File: config.mk
export PLATFORM = ihp-sg13g2
export DESIGN_NAME = gate_exerciser3
export DESIGN_NICKNAME = d
export VERILOG_FILES = /design/src/rtl/gate_exerciser3.sv
export SDC_FILE = /design/constraint.sdc
export NUM_CORES = 1
export LEC_CHECK = 0
export ABC_CLOCK_PERIOD_IN_PS = 1250
export BUFFER_PORTS_ARGS = -buffer_cell sg13g2_buf_2
export CAP_MARGIN = 20
export CORE_ASPECT_RATIO = 0.9
export CORE_MARGIN = 20
export CORE_UTILIZATION = 50
export CTS_BUF_LIST = sg13g2_buf_4 sg13g2_buf_8
export DETAILED_ROUTE_END_ITERATION = 6
export PLACE_DENSITY = 0.76
export SLEW_MARGIN = 20
export SYNTH_ARGS = -nofsm -noshare
export SYNTH_HDL_FRONTEND = slang
export SYNTH_SLANG_ARGS = --single-unit
File: constraint.sdc
create_clock -name clk -period 1.25 [get_ports clk]
set_clock_uncertainty 0.1 [all_clocks]
set_input_delay 0.25 -clock clk [delete_from_list [all_inputs] [get_ports clk]]
set_output_delay 0.25 -clock clk [all_outputs]
set_load 0.1 [all_outputs]
File: src/rtl/gate_exerciser3.sv
`default_nettype none
// ============================================================================
//  Module      : gate_exerciser3
//  Description : Sequential stimulus/checker for a 3-input, 1-output gate.
//                Walks x2..x0 through all 8 input vectors, holds each one
//                for SETTLE_CYCLES+1 clocks, and samples the synchronised
//                gate response. Each response is compared against the
//                EXPECT_MASK truth table.
//                Optional macro GATE_EX_CONTINUE_EN: mismatches do not stop
//                the run, and err_mask records every failing vector.
//  Revision    : 1.0  initial release
// ============================================================================
module gate_exerciser3 #(
    parameter int unsigned SETTLE_CYCLES = 32'd12000000,
    parameter logic [7:0]  EXPECT_MASK   = 8'h80
) (
    input  logic       clk,
    input  logic       rst,
    input  logic       start,
    output logic       x0,
    output logic       x1,
    output logic       x2,
    input  logic       z0,
    output logic       busy,
    output logic       done,
    output logic       pass,
    output logic [2:0] vec_idx,
    output logic [2:0] fail_idx,
    output logic [7:0] err_mask
);

    localparam int unsigned c_cnt_w = $clog2(SETTLE_CYCLES + 1);
    localparam logic [c_cnt_w-1:0] c_cnt_last = c_cnt_w'(SETTLE_CYCLES - 1);

    typedef enum logic [1:0] {
        S_IDLE   = 2'd0,
        S_HOLD   = 2'd1,
        S_SAMPLE = 2'd2,
        S_FIN    = 2'd3
    } state_t;

    state_t             state_q, state_d;
    logic [c_cnt_w-1:0] cnt_q, cnt_d;
    logic [2:0]         vec_q, vec_d;
    logic [2:0]         fidx_q, fidx_d;
    logic               busy_q, busy_d;
    logic               done_q, done_d;
    logic               pass_q, pass_d;
    logic               z_meta_q, z_s_q;
    logic               w_mismatch;
`ifdef GATE_EX_CONTINUE_EN
    logic [7:0]         err_q, err_d;
`endif

    // Response sampled against the truth-table bit for the current vector
    assign w_mismatch = z_s_q ^ EXPECT_MASK[vec_q];

    // Two-flop synchroniser: z0 comes from off-chip logic with no clock relation
    always_ff @(posedge clk) begin
        if (rst) begin
            z_meta_q <= 1'b0;
            z_s_q    <= 1'b0;
        end else begin
            z_meta_q <= z0;
            z_s_q    <= z_meta_q;
        end
    end

    // State and run-result registers
    always_ff @(posedge clk) begin
        if (rst) begin
            state_q <= S_IDLE;
            cnt_q   <= '0;
            vec_q   <= 3'd0;
            fidx_q  <= 3'd0;
            busy_q  <= 1'b0;
            done_q  <= 1'b0;
            pass_q  <= 1'b0;
`ifdef GATE_EX_CONTINUE_EN
            err_q   <= 8'h00;
`endif
        end else begin
            state_q <= state_d;
            cnt_q   <= cnt_d;
            vec_q   <= vec_d;
            fidx_q  <= fidx_d;
            busy_q  <= busy_d;
            done_q  <= done_d;
            pass_q  <= pass_d;
`ifdef GATE_EX_CONTINUE_EN
            err_q   <= err_d;
`endif
        end
    end

    // Next-state logic: hold each vector, sample once, then advance or finish
    always_comb begin
        state_d = state_q;
        cnt_d   = cnt_q;
        vec_d   = vec_q;
        fidx_d  = fidx_q;
        busy_d  = busy_q;
        done_d  = done_q;
        pass_d  = pass_q;
`ifdef GATE_EX_CONTINUE_EN
        err_d   = err_q;
`endif
        case (state_q)
            S_IDLE, S_FIN: begin
                // A finished run can be restarted directly from FIN
                if (start) begin
                    state_d = S_HOLD;
                    cnt_d   = '0;
                    vec_d   = 3'd0;
                    fidx_d  = 3'd0;
                    busy_d  = 1'b1;
                    done_d  = 1'b0;
                    pass_d  = 1'b0;
`ifdef GATE_EX_CONTINUE_EN
                    err_d   = 8'h00;
`endif
                end
            end
            S_HOLD: begin
                // Counter stops at its last value so it never exceeds SETTLE_CYCLES-1
                if (cnt_q == c_cnt_last) begin
                    state_d = S_SAMPLE;
                end else begin
                    cnt_d = cnt_q + 1'b1;
                end
            end
            S_SAMPLE: begin
`ifdef GATE_EX_CONTINUE_EN
                if (w_mismatch) begin
                    err_d[vec_q] = 1'b1;
                    // Vectors run in ascending order, so the first hit is the lowest index
                    if (err_q == 8'h00) begin
                        fidx_d = vec_q;
                    end
                end
                if (vec_q == 3'd7) begin
                    state_d = S_FIN;
                    busy_d  = 1'b0;
                    done_d  = 1'b1;
                    pass_d  = (err_d == 8'h00);
                end else begin
                    state_d = S_HOLD;
                    vec_d   = vec_q + 3'd1;
                    cnt_d   = '0;
                end
`else
                if (w_mismatch) begin
                    // Stop at the first bad vector; no earlier mismatch can exist
                    state_d = S_FIN;
                    fidx_d  = vec_q;
                    busy_d  = 1'b0;
                    done_d  = 1'b1;
                    pass_d  = 1'b0;
                end else if (vec_q == 3'd7) begin
                    state_d = S_FIN;
                    busy_d  = 1'b0;
                    done_d  = 1'b1;
                    pass_d  = 1'b1;
                end else begin
                    state_d = S_HOLD;
                    vec_d   = vec_q + 3'd1;
                    cnt_d   = '0;
                end
`endif
            end
            default: begin
                state_d = S_IDLE;
            end
        endcase
    end

    // Stimulus is driven only while a run is active, otherwise parked at 0
    assign x0       = busy_q & vec_q[0];
    assign x1       = busy_q & vec_q[1];
    assign x2       = busy_q & vec_q[2];
    assign busy     = busy_q;
    assign done     = done_q;
    assign pass     = pass_q;
    assign vec_idx  = vec_q;
    assign fail_idx = fidx_q;
`ifdef GATE_EX_CONTINUE_EN
    assign err_mask = err_q;
`else
    assign err_mask = 8'h00;
`endif

endmodule
`default_nettype wire
==> results.py <==
metrics = {
    "logic_synthesis": {
        "synthDistinctLibCells": 30,
        "synth.most_common_cell": "dfrbpq_1",
        "syn_area_per_cell_um2": 15.8,
        "synthesis.area_mm2": 0.00397,
        "yosysWarnings": 1,
        "synth_ff_type": "dfrbpq_1",
        "synthTopCellsByArea": "dfrbpq_1 (47%), nor2_1 (4.9%), mux2_1 (4.6%), a21oi_1 (3.7%), nand3_1 (3.4%)",
        "yosysTopAreaCellShare_pct": 46.9,
        "yosysSeqAreaShare_pct": 46.9,
        "synth_seq_cells": 38,
        "synth_common_cells": "dfrbpq_1 (38), nor2_1 (27), a21oi_1 (16)",
        "synthCells": 252,
        "yosysTopAreaCell": "dfrbpq_1",
    },
    "timing": {
        "fin_tns_setup_ns": -0.707,
        "min_period_ns": 1.32,
        "fin_crit_sh_pct": 106,
        "finalMaxSlewViolations": 0,
        "slew_headroom_pct": 91.4,
        "tightest_slew_ns": 0.216,
        "clock.fmax_mhz": 756,
        "rsz0062_at_grt": "yes",
        "finalHoldViolations": 0,
        "finalSetupViolCount": 18,
        "drv_fanout": 0,
        "setup_ws_ns": -0.0725,
    },
    "detailed_routing": {
        "vias": 2023,
        "routed_wl_um": 7800,
        "ant_nets": 0,
        "via_per_inst": 5.30,
        "drt_iter0_markers": 75,
        "wl_per_cell_um": 20.4,
        "drt_pass1_iterations": 4,
        "route.detailed.drc": 0,
    },
    "worst_setup_path": {
        "end_kind": "flop",
        "critPathMaxFanout": 5,
        "arrival_ns": 1.33,
        "ff2ff_path_depth": 8,
        "path_class": "reg -> reg",
        "start_kind": "flop",
        "worstPathRequired_ns": 1.26,
    },
    "die": {
        "fp.dieW_um": 134,
        "num_tap_cells": 0,
        "fp.coreArea_mm2": 0.00743,
        "rows": 21,
        "start_util_pct": 53.5,
        "fp.dieH_um": 125,
        "num_io_pins": 24,
        "dieArea_mm2": 0.0167,
    },
    "power_and_ir_drop": {
        "powerDensity_mw_per_mm2": 474,
        "peakVddDrop_uv": 4180,
        "cellLeakagePower_nw": 156,
    },
    "clocking": {
        "cts_root_buf": "buf_4",
        "path_clk_slew_ns": 0.04,
        "cts_tree": "built",
        "clock-sinks": 38,
        "numCtsBuffers": 9,
        "clock_latency_ns": 0.23,
        "cts_buffer_depth": 2,
        "htree_levels": 3,
    },
    "global_routing": {
        "grt_usage_pct": 6.20,
        "antenna_found_initial": 0,
        "grt_max_degree": 9,
        "grt_pass1_vias": 2108,
        "grt-ovfl-total": 0,
        "grt_pass1_wl_um": 11700,
    },
    "finish": {
        "final_util_pct": 71.5,
        "nets": 381,
        "multi_input_area_mm2": 0.00206,
        "fillers": 365,
        "instances_no_fill": 382,
        "regArea_mm2": 0.00188,
        "area_growth_pct": 33.8,
        "drive_gt1_share_pct": 25.4,
        "num_antenna_cells": 0,
    },
    "place": {
        "pre_cts_slack_ns": -0.0866,
        "hpwl_um": 5500,
        "port_buffers": 15,
        "dp.cells": 352,
        "gp_congestion": 0.503,
    },
    "worst_hold_path": {
        "hold_class": "in -> reg",
        "min_path_cells": 2,
    },
    "flow_run": {
        "maxCapViolCount": 0,
    },
    "status": {
        "status": "complete, but fails checks",
        "failed_checks": "negative setup slack",
    },
}
worst max-delay path, cell delays in order (launching register included):
cell	delay (ns)
dfrbpq_2	0.21
buf_1	0.08
nor4_2	0.11
nand4_1	0.14
buf_2	0.13
nor3_1	0.10
buf_2	0.14
nor4_2	0.06
mux2_1	0.14
worst paths after layout:
check	from	to	slack (ns)
min reg2reg	z_meta_q$_SDFF_PP0_	z_s_q$_SDFF_PP0_	0.16
min	z0	z_meta_q$_SDFF_PP0_	0.07
max	cnt_q[10]$_SDFFE_PP0P_	cnt_q[7]$_SDFFE_PP0P_	-0.07
max reg2reg	cnt_q[10]$_SDFFE_PP0P_	cnt_q[7]$_SDFFE_PP0P_	-0.07
layer usage:
| metal | wire length (um) | vias up | track usage, % | part of all wire [%] |
|---|---|---|---|---|
| Metal4 | 137 | 0 | 0 | 1.8 |
| Metal2 | 4450 | 885 | 14.8 | 57 |
| Metal3 | 3210 | 29 | 10.5 | 41 |
| Metal1 | - | 1109 | - | - |
| Metal5 | 0 | - | 0 | 0 |
placed cells by master, fill, tap and decap left out, types with 5 or more instances in the layout:
master,count
buf_1,51
tiehi,38
buf_2,27
dfrbpq_1,26
inv_1,21
nor2_1,20
buf_4,18
nand3_1,15
nand2_1,14
nor4_2,12
a21oi_1,12
dfrbpq_2,12
and2_1,10
mux2_1,10
o21ai_1,10
xnor2_1,8
nor3_2,8
tielo,8
nand4_1,7
nor2_2,7
nor2b_1,6
nand2b_1,5
a21oi_2,5
or3_1,5
where the power goes:
part | internal [mW] | switching [mW] | total [mW]
registers | 1.67 | 0.0103 | 1.68
logic | 0.0758 | 0.189 | 0.265
clock network | 0.281 | 0.297 | 0.577
total | 2.02 | 0.496 | 2.52
state kept, by name, summed over array words and instances (netlist names), named ones only:
name      count
state_q       2
z_meta_q      1
vec_idx       3
z_s_q         1
done          1
pass          1
fail_idx      3
busy          1
cnt_q        24
per-stage QoR:
step / power, mW / hold WS, ns / area (um2)
after floorplan: 1.90 / 0.146 / 4450
after global routing: 2.61 / 0.0493 / 5310
after CTS: 2.51 / 0.0595 / 5140
after detailed placement: 1.93 / 0.152 / 4820
final: 2.52 / 0.0685 / 5310
after global placement: 1.93 / 0.152 / 4820
layout make-up:
cell class	count	area share, %
tie cells	46	6.28
inverters	14	1.43
clock inverters	7	0.717
multi-input cells	179	38.7
flip-flops and latches	38	35.5
repair buffers	89	14.9
clock buffers	9	2.46
timing repair:
item / 4_1_cts / 5_1_grt
endpoints found under the setup margin: 26 / 34
setup buffers: 6 / 9
resized for setup: 19 / 25
pin swaps: 18 / 27
hold buffers: 0 / 0
cells by family (layout without fill, tap and decap cells):
kind of cell    after synthesis  after routing  share of synthesized area (%)
other cells                   2             46                          0.365
mux                          10             10                           4.57
buf+inv                      33            119                           6.62
simple gates                130            130                           31.1
flops                        38             38                           46.9
xor+xnor                      8              8                           2.92
compound gates               31             31                           7.54
No activity file was read; power rests on OpenSTA's default activity.
